[src/rtl/apb_pkg.sv]
// apb_pkg: shared FSM state type and bus widths for the APB master bridge.
package apb_pkg;
    typedef enum logic [1:0] {IDLE, SETUP, ACCESS, DONE} apb_state_t;
    localparam int APB_DW = 32;
    localparam int APB_AW = 32;
endpackage

[src/rtl/apb_addr_decoder.sv]
// apb_addr_decoder: maps a byte address onto one of NUM_SLAVES equal-sized slots.
module apb_addr_decoder
    import apb_pkg::*;
#(
    parameter int              NUM_SLAVES = 4,
    parameter logic [APB_AW-1:0] BASE_ADDR = 32'h1000_0000,
    parameter int              SLOT_BITS  = 12,
    localparam int             IW         = NUM_SLAVES > 1 ? $clog2(NUM_SLAVES) : 1
) (
    input  logic [APB_AW-1:0] addr,
    output logic              hit,
    output logic [IW-1:0]     sel_idx
);
    logic [APB_AW-1:0] slot;
    // Addresses below the base wrap to a huge slot number and miss naturally.
    assign slot    = (addr >> SLOT_BITS) - (BASE_ADDR >> SLOT_BITS);
    assign hit     = slot < APB_AW'(NUM_SLAVES);
    assign sel_idx = slot[IW-1:0];
endmodule

[src/rtl/apb_master_bridge.sv]
// apb_master_bridge: CPU req/ready bus to APB3 master with address decode and wait-state timeout.
module apb_master_bridge
    import apb_pkg::*;
#(
    parameter int                NUM_SLAVES = 4,
    parameter logic [APB_AW-1:0] BASE_ADDR  = 32'h1000_0000,
    parameter int                SLOT_BITS  = 12,
    parameter int                TIMEOUT    = 16,
    localparam int               IW         = NUM_SLAVES > 1 ? $clog2(NUM_SLAVES) : 1,
    localparam int               CW         = $clog2(TIMEOUT + 1)
) (
    input  logic                         PCLK,
    input  logic                         PRESET,
    input  logic                         req,
    input  logic                         we,
    input  logic [APB_AW-1:0]            addr,
    input  logic [APB_DW-1:0]            wdata,
    output logic [APB_DW-1:0]            rdata,
    output logic                         ready,
    output logic                         err,
    output logic [APB_AW-1:0]            PADDR,
    output logic [APB_DW-1:0]            PWDATA,
    output logic                         PWRITE,
    output logic                         PENABLE,
    output logic [NUM_SLAVES-1:0]        PSEL,
    input  logic [NUM_SLAVES*APB_DW-1:0] PRDATA,
    input  logic [NUM_SLAVES-1:0]        PREADY
);
    apb_state_t        state_q, state_d;
    logic [IW-1:0]     sel_q, sel_d, dec_idx;
    logic [CW-1:0]     cnt_q, cnt_d;
    logic [APB_AW-1:0] paddr_q, paddr_d;
    logic [APB_DW-1:0] pwdata_q, pwdata_d, rdata_q, rdata_d;
    logic              pwrite_q, pwrite_d, err_q, err_d, dec_hit;
    logic [APB_DW-1:0] prd [NUM_SLAVES];

    apb_addr_decoder #(
        .NUM_SLAVES(NUM_SLAVES),
        .BASE_ADDR (BASE_ADDR),
        .SLOT_BITS (SLOT_BITS)
    ) u_dec (
        .addr   (addr),
        .hit    (dec_hit),
        .sel_idx(dec_idx)
    );

    genvar g;
    for (g = 0; g < NUM_SLAVES; g++) begin : g_prd
        assign prd[g] = PRDATA[g*APB_DW +: APB_DW];
    end

    always_comb begin
        state_d  = state_q;
        sel_d    = sel_q;
        cnt_d    = cnt_q;
        paddr_d  = paddr_q;
        pwdata_d = pwdata_q;
        pwrite_d = pwrite_q;
        rdata_d  = rdata_q;
        err_d    = err_q;
        case (state_q)
            IDLE: begin
                err_d = 1'b0;
                if (req) begin
                    paddr_d  = addr;
                    pwdata_d = wdata;
                    pwrite_d = we;
                    sel_d    = dec_idx;
                    err_d    = ~dec_hit;
                    rdata_d  = dec_hit ? rdata_q : '0;
                    state_d  = dec_hit ? SETUP : DONE;
                end
            end
            SETUP: begin
                cnt_d   = '0;
                state_d = ACCESS;
            end
            ACCESS: begin
                if (PREADY[sel_q]) begin
                    rdata_d = pwrite_q ? '0 : prd[sel_q];
                    err_d   = 1'b0;
                    state_d = DONE;
                end else if (cnt_q == CW'(TIMEOUT - 1)) begin
                    rdata_d = '0;
                    err_d   = 1'b1;
                    state_d = DONE;
                end else begin
                    cnt_d = cnt_q + CW'(1);
                end
            end
            DONE: begin
                err_d   = 1'b0;
                state_d = IDLE;
            end
            default: state_d = IDLE;
        endcase
    end

    always_ff @(posedge PCLK) begin
        if (PRESET) begin
            state_q  <= IDLE;
            sel_q    <= '0;
            cnt_q    <= '0;
            paddr_q  <= '0;
            pwdata_q <= '0;
            pwrite_q <= 1'b0;
            rdata_q  <= '0;
            err_q    <= 1'b0;
        end else begin
            state_q  <= state_d;
            sel_q    <= sel_d;
            cnt_q    <= cnt_d;
            paddr_q  <= paddr_d;
            pwdata_q <= pwdata_d;
            pwrite_q <= pwrite_d;
            rdata_q  <= rdata_d;
            err_q    <= err_d;
        end
    end

    assign PSEL    = (state_q == SETUP || state_q == ACCESS) ? NUM_SLAVES'(1) << sel_q : '0;
    assign PENABLE = state_q == ACCESS;
    assign ready   = state_q == DONE;
    assign err     = err_q;
    assign rdata   = rdata_q;
    assign PADDR   = paddr_q;
    assign PWDATA  = pwdata_q;
    assign PWRITE  = pwrite_q;
endmodule
[config.mk]
export PLATFORM = ihp-sg13g2
export DESIGN_NAME = apb_master_bridge
export DESIGN_NICKNAME = d
export VERILOG_FILES = /design/src/rtl/apb_pkg.sv /design/src/rtl/apb_addr_decoder.sv /design/src/rtl/apb_master_bridge.sv
export SDC_FILE = /design/constraint.sdc
export NUM_CORES = 1
export LEC_CHECK = 0
export BUFFER_PORTS_ARGS = -buffer_cell sg13g2_buf_4
export CAP_MARGIN = 5
export CORE_MARGIN = 25
export CORE_UTILIZATION = 48
export CTS_CLUSTER_DIAMETER = 80
export CTS_CLUSTER_SIZE = 8
export DETAILED_ROUTE_END_ITERATION = 8
export PLACE_DENSITY = 0.93
export SETUP_SLACK_MARGIN = 0.02
export SYNTH_ARGS = -nofsm -noshare
export SYNTH_HDL_FRONTEND = slang
export SYNTH_SLANG_ARGS = --single-unit
[constraint.sdc]
create_clock -name PCLK -period 1.3 [get_ports PCLK]
set_input_delay 0.065 -clock PCLK [delete_from_list [all_inputs] [get_ports PCLK]]
set_output_delay 0.065 -clock PCLK [all_outputs]
set_load 0.03 [all_outputs]
# ---- Yosys cells after proc, flatten, opt, wreduce, memory -nomap -nowiden
# Cells that the tools add are included.
# Widths: inputs -> output; s select.
dict set report op_classes {
  n_eq_ne 9
  muxes 24
  order_cmp 3
  bitwise 2
  shifts 1
  reduce_logical 10
  n_addsub 2
}
# cell n
set ops {}
lappend ops {{$mux 32} 7}
lappend ops {{$bmux 32 s2} 1}
lappend ops {{$pmux 32 s2} 1}
lappend ops {{$lt 32x3->1 const B} 1}
lappend ops {{$sub 20x17->21 const B} 1}
lappend ops {{$mux 5} 2}
lappend ops {{$pmux 5 s2} 1}
lappend ops {{$mux 2} 4}
lappend ops {{$ne 2x2->1 const B} 4}
lappend ops {{$pmux 2 s4} 1}
lappend ops {{$reduce_and 2->1} 3}
lappend ops {{$add 5x1->5 const B} 1}
lappend ops {{$eq 5x4->1 const B} 1}
lappend ops {{$eq 2x2->1 const B} 2}
lappend ops {{$mux 1} 4}
lappend ops {{$mux 4} 1}
lappend ops {{$reduce_and 4->1} 1}
lappend ops {{$reduce_bool 2->1} 2}
lappend ops {{$shl 1x2->4 const A} 1}
lappend ops {{$ge 3x3->1 const B} 1}
lappend ops {{$lt 2x3->1 const B} 1}
lappend ops {{$ne 3x1->1 const B} 1}
lappend ops {{$not 2->3} 1}
lappend ops {{$pmux 1 s3} 1}
lappend ops {{other kinds (7)} 7}
dict set report word_totals {
  inputBits 200
  regBits 107
  output_inout_bits 104
  word_cells 59
}

# ---- Depth between registers and ports, before layout
# Gate-level depths: netlist (run 1).
dict set report logic_depth {
  ltp_word 7
  mapped_depth 8
}

# ---- Cells and area by module
# Synthesis (run 1) repeated with hierarchy kept, for this count alone.
dict set report unflattened {
  hier_cells 551
  hier_area_um2 10082.6
}
# mod n_inst seq_area_each_um2 cells_per_inst area_each_um2
set by_module_without_submodules {}
lappend by_module_without_submodules {apb_master_bridge 1 5241.8 542 9962.8}
lappend by_module_without_submodules {apb_addr_decoder 1 0.0 9 119.8}

# ---- Least setup slack after synthesis (run 1)
# OpenSTA, ideal clock, no wires.
dict set report synth_path {
  path_kind {flip-flop to flip-flop}
  start {reg sel_q[0]}
  end {reg rdata_q[10], in the netlist rdata[10]}
  slack_ps 19
  t_required_ps 1172
  period_less_slack_ps 1281
  path_stages_with_launch 8
  path_buffers 2
  arrival_time_ps 1154
  path_cell_list {dfrbpq_1 > buf_16 > mux2_1 > mux2_2 > o21ai_1 > nor2_2 > buf_8 > o21ai_1}
}
dict set report synth_via {
  elab_chain_len 7
  word_cells_on_any_way 11
}
# element line_no
set synth_lines {}
lappend synth_lines {{from (decl)} apb_master_bridge.sv:30} ;# logic [IW-1:0] sel_q, sel_d, dec_idx;
lappend synth_lines {{from (signal assigned)} apb_master_bridge.sv:111} ;# sel_q <= sel_d;
lappend synth_lines {{$not 2->3 (not written as such)} apb_master_bridge.sv:80} ;# rdata_d = pwrite_q ? '0 : prd[sel_q];
lappend synth_lines {{$bmux 32 s2} apb_master_bridge.sv:80}
lappend synth_lines {{$mux 32 (not written as such) (2 in a row)} apb_master_bridge.sv:80}
lappend synth_lines {{$mux 32} apb_master_bridge.sv:80}
lappend synth_lines {{$mux 32} apb_master_bridge.sv:79} ;# if (PREADY[sel_q]) begin
lappend synth_lines {{$pmux 32 s2} apb_master_bridge.sv:61} ;# case (state_q)
lappend synth_lines {{to (signal assigned)} apb_master_bridge.sv:116} ;# rdata_q <= rdata_d;
lappend synth_lines {{to (decl)} apb_master_bridge.sv:33} ;# logic [APB_DW-1:0] pwdata_q, pwdata_d, rdata_q, rdata_d;
# Parallel ways exist; a longest one is shown, timed or not. The select of a mux whose other input is x is not followed.
# A chain may end at the register's enable or synchronous reset.

# ---- Worst setup path after layout (run 1)
dict set report layout_path {
  start {in addr[26]}
  end {reg rdata_q[9], in the netlist rdata[9]}
}
dict set report layout_via {
  elab_chain_len 4
}
# element line_no
set layout_lines {}
lappend layout_lines {{from (decl)} apb_master_bridge.sv:16} ;# input logic [APB_AW-1:0] addr,
lappend layout_lines {{$sub 20x17->21} apb_addr_decoder.sv:16} ;# assign slot = (addr >> SLOT_BITS) - (BASE_ADDR >> SLOT_BITS);
lappend layout_lines {{$lt 32x3->1} apb_addr_decoder.sv:17} ;# assign hit = slot < APB_AW'(NUM_SLAVES);
lappend layout_lines {{$ne 2x2->1 (no line)} --}
lappend layout_lines {{$reduce_and 4->1 (no line)} --}
# No other way between the ends.

==> impl_metrics.py, run 1 <==
metrics = {
    "logic_synthesis": {
        "seq_area_frac_synth_pct": 52.5,
        "yosysWarnings": 1,
        "synth_compound_area_share_pct": 10.6,
        "synth_xor_area_share_pct": 0,
        "synthCells": 547,
        "synth.top_cell.area_share_pct": 52.5,
        "synthMuxAreaShare_pct": 13.0,
        "yosys.area.top_type": "dfrbpq_1",
        "synth_comb_area_leader": "simple AND/OR/NAND/NOR gates",
        "synth.avg_cell_area_um2": 17.9,
        "synth_seq_cells": 105,
        "synth_cell_types": 29,
        "netlist_area_um2": 9810,
        "synthTopCellsByArea": "dfrbpq_1 52%, nand2_1 15%, mux4_1 12%",
        "synth-simple-area-share_pct": 18.6,
    },
    "placement": {
        "hpwl_mm": 27.0,
        "port_buffers": 303,
        "dpl.cell_count": 973,
        "place.gp.congestion": 0.659,
        "post_dp_cell_area_um2": 15000,
    },
    "route": {
        "post_drt_via_cell_ratio": 5.85,
        "drc": 0,
        "first_pass_iters": 4,
        "wire_per_inst_um": 36.3,
        "drtAntennaViolNets": 0,
        "vias": 6301,
        "drt-total-wl_mm": 39.1,
        "drt_iter0_markers": 569,
    },
    "worst_setup_path": {
        "startpoint": "addr[26]",
        "worstPathCellList": "dlygate4sd3_1 > buf_4 > nor2_1 > nand4_1 > buf_2 > nor3_2 > nor2_2 > buf_2 > buf_8 > o21ai_1",
        "crit_path_max_fanout": 8,
        "critPathMaxStageDelay_ns": 0.39,
        "crit_slowest_cell": "dlygate4sd3_1",
        "r2r_start": "cnt_q[2]",
        "crit_arrival_ns": 1.42,
        "path_buf_inv": 5,
        "crit_path_start_kind": "input port",
        "cp-end-kind": "flop",
        "cp_data_required_time_ns": 1.46,
        "cp_top_family": "buffers and inverters",
        "critPathMostFrequentCell": "buf_2",
        "crit_type": "in2reg",
    },
    "sta": {
        "setup_viol": 0,
        "drv_fanout": 1,
        "fin_crit_sh_pct": 96.8,
        "worstMarginPinSlew_ns": 0.396,
        "maxSlewHeadroom_pct": 84.2,
        "rsz0062_at_grt": "true",
        "skew_ns": 0.00677,
        "totalNegativeSetupSlack_ns": 0,
        "hold_violations": 0,
        "period_minus_slack_ns": 1.26,
        "fmax_mhz": 795,
        "maxSlewViolCount": 0,
    },
    "floorplan": {
        "die_height_um": 193,
        "core-area_um2": 19900,
        "taps": 0,
        "io_pins": 304,
        "rows": 37,
        "floorplan.initialDensity_pct": 49.4,
        "dieArea_um2": 37200,
        "die_x_um": 193,
    },
    "cts": {
        "clkTransAtPathRegs_ns": 0.03,
        "htreeDepth": 4,
        "clock_latency_ns": 0.30,
        "cts_tree": "done",
        "cts_max_path_buffers": 2,
        "numCtsBuffers": 17,
        "cts_sinks": 105,
        "cts_root_buf": "buf_8",
    },
    "cells_and_area": {
        "nFillCells": 573,
        "antenna_cells": 0,
        "final_area_um2": 17100,
        "multi_input_area_um2": 4180,
        "syn_to_final_growth_pct": 74.3,
        "seqCellArea_um2": 5150,
        "nets": 1265,
        "drive_above_1_share_pct": 33.6,
        "final_cell_count_no_fill": 1078,
        "final_util_pct": 86.0,
    },
    "grt": {
        "grt_busiest_layer": "Metal2",
        "grt_max_degree": 17,
        "grt_pass1_wl_mm": 54.3,
        "grt_pass1_vias": 6229,
        "metal4_usage_pct": 0.752,
        "antenna_found_initial": 0,
        "use_metal3_pct": 20.3,
        "grtUsageTotal_pct": 13.7,
        "grt.metal2_usage_pct": 35.5,
        "grt.overflow.total": 0,
    },
    "status": {
        "failed_checks": "fanout limit",
        "status": "complete, but fails checks",
    },
    "hold_path": {
        "hold_start": "PRDATA[5]",
        "min_path_type": "in2reg",
    },
    "pwr": {
        "ir_drop_v": 0.00821,
        "cellPowerDensity_nw_per_um2": 544,
        "fin_total_pwr_uw": 9300,
        "power.leakage_uw": 0.375,
    },
    "run": {
        "timing.max_cap.violations": 0,
    },
}
layout make-up:
class,count,share of cell area [%]
Inverter,8,0.265
Multi-Input combinational cell,388,24.5
Clock buffer,25,4.72
Clock inverter,7,0.223
Timing Repair Buffer,440,35.8
Sequential cell,105,30.1
Tie cell,105,4.46
metal layers:
metal	part of all wire, %	wire length, um
Metal4	6.3	2460
Metal3	43	16900
Metal2	50	19700
Metal5	0.10	40
layout by cell type, fill, tap and decap left out, types with 2 or more instances in the layout:
| cell type | count |
|---|---|
| dfrbpq_2 | 2 |
| nor2_1 | 10 |
| nor3_1 | 3 |
| nand2_1 | 200 |
| nor2_2 | 2 |
| mux2_1 | 2 |
| nor3_2 | 3 |
| mux4_1 | 32 |
| buf_2 | 23 |
| buf_8 | 5 |
| nor4_1 | 5 |
| nand4_1 | 2 |
| nand3_1 | 2 |
| a21oi_1 | 70 |
| tiehi | 105 |
| and3_1 | 2 |
| a221oi_1 | 2 |
| o21ai_1 | 40 |
| dfrbpq_1 | 103 |
| buf_4 | 305 |
| dlygate4sd3_1 | 66 |
| and2_1 | 3 |
| nand3b_1 | 3 |
| inv_1 | 14 |
| buf_1 | 50 |
| buf_16 | 16 |
cells by family after synthesis:
kind of cell | after synthesis
compound gates | 113
buf+inv | 53
flops | 105
mux | 35
other cells | 1
simple gates | 240
path summary, 6_finish.rpt:
check                            endpoint  slack, ns  cells after the start
worst max-delay path             rdata[9]       0.04                     10
worst min-delay path             rdata[5]       0.10                      4
worst max register to register   rdata[9]       0.06                      7
worst min register to register  rdata[21]       0.30                      2
state kept, by name (all words and copies together), names as in the netlist:
signal / cells
PADDR: 31
PWDATA: 32
PWRITE: 1
cnt_q: 5
err: 1
rdata: 32
sel_q: 1
state_q: 2
stage by stage:
stage               setup slack (ns)  hold slack, ns
finish                        0.0420           0.103
global route                -0.00170          0.0870
CTS                           0.0362          0.0718
detailed placement            0.0173           0.233
global placement              0.0383           0.233
floorplan                     0.0478           0.171
synth_stat cells:
cell type,count
a21o_1,1
a21oi_1,70
a221oi_1,2
and2_1,4
and3_1,2
buf_1,30
buf_16,1
buf_2,8
buf_4,1
buf_8,5
dfrbpq_1,105
inv_1,7
inv_2,1
mux2_1,2
mux2_2,1
mux4_1,32
nand2_1,200
nand2b_1,1
nand3_1,2
nand3b_1,3
nand4_1,2
nor2_1,11
nor2_2,1
nor2b_1,1
nor3_1,6
nor4_1,5
o21ai_1,40
or2_1,2
tiehi,1
tightest hold or removal path: stages:
cell and delay (ns):
buf_4 0.06, mux4_1 0.17, nand2_1 0.04, o21ai_1 0.04
repair_timing:
action | in CTS | in global routing
pin swaps | 0 | 5
hold endpoints to repair | 65 | 0
hold buffers | 66 | 0
setup buffers | 0 | 7
resized for setup | 9 | 18
setup endpoints to repair | 5 | 70
report_power, final:
part	internal (uW)	switching [uW]	total (uW)
sequential	4620	88.4	4710
clock	1930	1010	2940
combinational	868	793	1660
total	7410	1890	9300
Note: power is estimated with default switching activity, not from simulation.
==> run 2, diff against run 1 <==
--- a/config.mk
+++ b/config.mk
@@ -5,7 +5,7 @@
 export SDC_FILE = /design/constraint.sdc
 export NUM_CORES = 1
 export LEC_CHECK = 0
-export BUFFER_PORTS_ARGS = -buffer_cell sg13g2_buf_4
+export BUFFER_PORTS_ARGS = -buffer_cell sg13g2_buf_2
 export CAP_MARGIN = 5
 export CORE_MARGIN = 25
 export CORE_UTILIZATION = 48
@@ -13,7 +13,8 @@
 export CTS_CLUSTER_SIZE = 8
 export DETAILED_ROUTE_END_ITERATION = 8
 export PLACE_DENSITY = 0.93
-export SETUP_SLACK_MARGIN = 0.02
+export SETUP_SLACK_MARGIN = 0.15
+export SLEW_MARGIN = 40
 export SYNTH_ARGS = -nofsm -noshare
 export SYNTH_HDL_FRONTEND = slang
 export SYNTH_SLANG_ARGS = --single-unit
==> impl_metrics.py, run 2 (synthesized netlist as in run 1, its figures left out) <==
metrics = {
    "sta": {
        "worst_hold_slack_ns": 0.0727,
        "period_minus_slack_ns": 1.17,
        "rsz0062_at_grt": "true",
        "hold_violations": 0,
        "fmax_mhz": 851,
        "drv_fanout": 1,
        "fin_crit_sh_pct": 90.4,
        "worstMarginPinSlew_ns": 0.207,
        "maxSlewViolCount": 0,
        "maxSlewHeadroom_pct": 91.7,
        "setup_viol": 0,
        "skew_ns": 0.00750,
    },
    "cells_and_area": {
        "syn_to_final_growth_pct": 60.9,
        "final_cell_mix": "318 x buf_2, 198 x nand2_1, 105 x tiehi",
        "final_common_cell": "buf_2",
        "antenna_cells": 0,
        "final_area_um2": 15800,
        "nets": 1284,
        "drive_above_1_share_pct": 33.6,
    },
    "placement": {
        "place.gp.congestion": 0.652,
        "port_buffers": 303,
        "hpwl_mm": 26.3,
        "post_dp_cell_area_um2": 13400,
    },
    "worst_setup_path": {
        "r2r_slack_ns": 0.13,
        "rr_worst_depth": 7,
        "path_buf_inv": 2,
        "crit_path_start_kind": "flop",
        "crit_arrival_ns": 1.33,
        "crit_path_max_fanout": 6,
        "r2r_end": "rdata[19]",
        "cp_top_family": "multiplexers",
        "cp_data_required_time_ns": 1.46,
        "r2r_start": "sel_q[0]",
        "worstPathCellList": "mux2_1 > mux2_2 > o21ai_1 > nor2_2 > buf_8 > buf_8 > o21ai_1",
        "cp-end-kind": "flop",
        "critPathMaxStageDelay_ns": 0.20,
        "crit_slowest_cell": "dfrbpq_2",
        "crit_type": "reg2reg",
    },
    "floorplan": {
        "rows": 37,
        "floorplan.initialDensity_pct": 49.4,
        "die_x_um": 193,
        "die_height_um": 193,
        "core-area_um2": 19900,
        "dieArea_um2": 37200,
        "taps": 0,
        "io_pins": 304,
    },
    "route": {
        "vias": 6154,
        "post_drt_via_cell_ratio": 5.61,
        "drtAntennaViolNets": 0,
        "drt-total-wl_mm": 36.0,
        "drt_iter0_markers": 658,
        "first_pass_iters": 5,
        "wire_per_inst_um": 32.8,
        "drc": 0,
    },
    "run": {
        "timing.max_cap.violations": 0,
    },
    "grt": {
        "grt_pass1_vias": 6050,
        "grt_max_degree": 17,
        "antenna_found_initial": 0,
        "grtUsageTotal_pct": 12.4,
        "grt_pass1_wl_mm": 49.9,
        "grt.overflow.total": 0,
    },
    "hold_path": {
        "hold_start": "req",
        "min_path_type": "in2reg",
        "min_to": "state_q[1]",
        "holdPathStages": 4,
    },
    "cts": {
        "clkTransAtPathRegs_ns": 0.03,
        "numCtsBuffers": 17,
        "clock_latency_ns": 0.29,
        "cts_tree": "done",
        "htreeDepth": 4,
        "cts_sinks": 105,
        "cts_root_buf": "buf_8",
        "cts_max_path_buffers": 2,
    },
    "status": {
        "failed_checks": "fanout limit",
        "status": "complete, but fails checks",
    },
    "pwr": {
        "power.leakage_uw": 0.405,
        "ir_drop_v": 0.0121,
        "cellPowerDensity_nw_per_um2": 581,
    },
}
-- run 2: cell count changes in the layout (fill, tap and decap cells not counted), sizes merged --
| cell | delta |
|---|---|
| buf | +19 |
-- run 2: report_power, final --
group,switching (uW),total (uW),internal [uW]
logic,775,1530,751
clock network,1020,2940,1930
registers,77.8,4700,4620
-- run 2: layer usage --
metal | routed length [um] | global-route usage [%] | vias to the layer above
Metal5 | 0 | 0 | -
Metal4 | 2170 | 0.812 | 0
Metal3 | 15900 | 18.9 | 313
Metal2 | 17900 | 31.3 | 2870
Metal1 | - | - | 2971
-- run 2: area by class of cell --
class | instances | area (um^2)
sequential | 105 | 5150
clock inverter | 7 | 38.1
timing repair buffer | 459 | 4790
tie | 105 | 762
fill | 727 | 4090
multi-input combinational | 388 | 4190
inverter | 8 | 47.2
clock buffer | 25 | 807
-- run 2: timing repair --
item	CTS	global route
hold buffers	66	0
resized for setup	23	38
hold endpoints to repair	67	0
pin swaps	3	10
setup buffers	10	11
endpoints found under the setup margin	35	98
-- run 2: worst max-delay path by stage --
stage / slack [ns] / start / to / depth (start not counted)
2_1_floorplan: 0.13 / sel_q[0] / rdata[10] / 7
3_3_place_gp: 0.02 / addr[31] / rdata[13] / 7
3_5_place_dp: -0.04 / addr[17] / rdata[0] / 7
4_1_cts: 0.12 / sel_q[0] / rdata[19] / 6
5_1_grt: 0.07 / state_q[1] / PSEL[1] / 6
6_report: 0.13 / sel_q[0] / rdata[19] / 7
-- run 2: stage by stage --
stage	instances	TNS, ns	power (uW)	util, %	setup WS, ns
floorplan	651	0	5420	-	0.128
global placement	978	0	5880	67.3	0.0161
detailed placement	978	-0.328	5920	67.3	-0.0399
CTS	1086	0	9000	77.9	0.123
global route	1097	0	9410	79.4	0.0660
finish	1097	0	9160	79.4	0.125
-- run 2: worst min-delay path, stage by stage --
cell	delay, ns
buf_2	0.07
o21ai_1	0.04
a21o_1	0.12
nor2_1	0.04
==> run 3, diff against run 2 <==
--- a/config.mk
+++ b/config.mk
@@ -8,11 +8,12 @@
 export BUFFER_PORTS_ARGS = -buffer_cell sg13g2_buf_2
 export CAP_MARGIN = 5
 export CORE_MARGIN = 25
-export CORE_UTILIZATION = 48
+export CORE_UTILIZATION = 43
 export CTS_CLUSTER_DIAMETER = 80
 export CTS_CLUSTER_SIZE = 8
 export DETAILED_ROUTE_END_ITERATION = 8
-export PLACE_DENSITY = 0.93
+export MAX_ROUTING_LAYER = Metal4
+export PLACE_DENSITY = 0.88
 export SETUP_SLACK_MARGIN = 0.15
 export SLEW_MARGIN = 40
 export SYNTH_ARGS = -nofsm -noshare
==> constraint.sdc (replaced) <==
create_clock -name PCLK -period 0.95 [get_ports PCLK]
set_input_delay 0.0475 -clock PCLK [delete_from_list [all_inputs] [get_ports PCLK]]
set_output_delay 0.0475 -clock PCLK [all_outputs]
set_load 0.03 [all_outputs]
==> impl_metrics.py, run 3 (synthesized netlist as in run 1, its figures left out) <==
metrics = {
    "status": {
        "status": "complete, but fails checks",
        "failed_checks": "fanout limit, setup timing",
    },
    "floorplan": {
        "floorplan.initialDensity_pct": 44.3,
        "core-area_um2": 22100,
        "dieArea_um2": 40400,
        "io_pins": 304,
        "taps": 0,
        "rows": 39,
        "die_x_um": 201,
        "die_height_um": 201,
    },
    "sta": {
        "period_minus_slack_ns": 1.22,
        "worstMarginPinSlew_ns": 0.261,
        "totalNegativeSetupSlack_ns": -15.45,
        "fin_ws_ns": -0.274,
        "maxSlewViolCount": 0,
        "maxSlewHeadroom_pct": 89.6,
        "hold_violations": 0,
        "drv_fanout": 1,
        "rsz0062_at_grt": "true",
        "skew_ns": 0.00853,
        "fmax_mhz": 817,
        "fin_crit_sh_pct": 129,
        "setup_viol": 112,
    },
    "hold_path": {
        "min_to": "PWDATA[23]",
        "hold_start": "PRESET",
        "min_path_type": "in2reg",
        "holdPathStages": 3,
    },
    "cts": {
        "htreeDepth": 4,
        "numCtsBuffers": 17,
        "clkTransAtPathRegs_ns": 0.03,
        "cts_max_path_buffers": 2,
        "cts_tree": "done",
        "cts_root_buf": "buf_8",
        "cts_sinks": 105,
        "clock_latency_ns": 0.30,
    },
    "placement": {
        "dpl.cell_count": 1019,
        "port_buffers": 303,
        "hpwl_mm": 26.2,
        "post_dp_cell_area_um2": 14200,
        "place.gp.congestion": 0.751,
        "dp_slack_ns": -0.325,
    },
    "worst_setup_path": {
        "worstPathCellList": "mux2_1 > buf_1 > buf_1 > nor3_2 > or2_2 > nand3b_1 > a221oi_1",
        "r2r_start": "sel_q[0]",
        "r2r_slack_ns": -0.27,
        "cp-end-kind": "flop",
        "crit_type": "reg2reg",
        "cp_data_required_time_ns": 1.09,
        "critPathMostFrequentCell": "buf_1",
        "crit_slowest_cell": "dfrbpq_2",
        "rr_worst_depth": 7,
        "critPathMaxStageDelay_ns": 0.20,
        "crit_path_max_fanout": 5,
        "crit_path_start_kind": "flop",
        "crit_arrival_ns": 1.37,
        "r2r_end": "cnt_q[2]",
    },
    "grt": {
        "grt.overflow.total": 0,
        "grt_pass1_vias": 6447,
        "grt_max_degree": 17,
        "antenna_found_initial": 0,
        "grt_pass1_wl_mm": 53.1,
        "grtUsageTotal_pct": 16.7,
    },
    "pwr": {
        "power.leakage_uw": 0.464,
        "cellPowerDensity_nw_per_um2": 724,
        "ir_drop_v": 0.0138,
    },
    "route": {
        "drt-total-wl_mm": 38.7,
        "post_drt_via_cell_ratio": 5.61,
        "vias": 6427,
        "drtAntennaViolNets": 0,
        "drc": 0,
        "drt_iter0_markers": 404,
        "first_pass_iters": 5,
        "wire_per_inst_um": 33.8,
    },
    "cells_and_area": {
        "final_cell_count_no_fill": 1145,
        "final_area_um2": 18200,
        "nets": 1340,
        "final_util_pct": 82.3,
        "drive_above_1_share_pct": 53.7,
        "antenna_cells": 0,
        "syn_to_final_growth_pct": 85.8,
        "final_common_cell": "buf_2",
        "final_cell_mix": "316 x buf_2, 133 x nand2_2, 105 x tiehi",
    },
    "run": {
        "timing.max_cap.violations": 0,
    },
}
run 3: changes by cell type in the layout (fill, tap and decap cells not counted), moves of 22 or more:
cell     before  now
buf_16       19   41
nand2_2       2  133
buf_8         9   34
a21oi_2       0   59
a21oi_1      70   11
nand2_1     198   67
run 3: cell type report:
cell class | count | area (um^2)
Timing Repair Buffer | 515 | 6440
Sequential cell | 105 | 5150
Multi-Input combinational cell | 388 | 5020
Fill cell | 724 | 3930
Tie cell | 105 | 762
Clock buffer | 17 | 749
Inverter | 8 | 59.9
Clock inverter | 7 | 38.1
run 3: critical path, delay by kind of cell, from the launching register on:
kind,cells,cell delay (ns)
AO/OA/AOI/OAI,1,0.20
buffers and inverters,2,0.15
flip-flops,1,0.20
multiplexers,1,0.18
AND/OR/NAND/NOR,3,0.32
run 3: power breakdown:
group          switching (uW)  internal, uW
logic                    1320          1550
registers                 116          6320
clock network            1340          2540
run 3: worst max path at each step:
stage | from | endpoint | slack, ns
3_3_place_gp | addr[31] | rdata[11] | -0.29
5_1_grt | sel_q[0] | cnt_q[2] | -0.34
2_1_floorplan | sel_q[0] | rdata[10] | -0.22
6_report | sel_q[0] | cnt_q[2] | -0.27
4_1_cts | sel_q[0] | rdata[1] | -0.22
3_5_place_dp | addr[31] | rdata[12] | -0.33
run 3: metal layers:
metal   wire length, um  track usage [%]  part of all wire, %
Metal3            14800             16.3                   38
Metal5                0                -                    0
Metal2            21600             32.9                   56
Metal4             2370             1.06                  6.1
run 3: repair_timing:
action / in CTS / in global routing
setup endpoints to repair: 112 / 114
setup buffers: 30 / 7
pin swaps: 36 / 28
hold buffers: 65 / 0
endpoints found under the hold margin: 65 / 0
gates resized for setup: 186 / 82
run 3: stage by stage:
step	total power, uW	hold slack [ns]
2_1_floorplan	7590	0.146
3_3_place_gp	8240	0.216
3_5_place_dp	8300	0.219
4_1_cts	12800	0.0544
5_1_grt	13500	0.0714
6_report	13200	0.0501
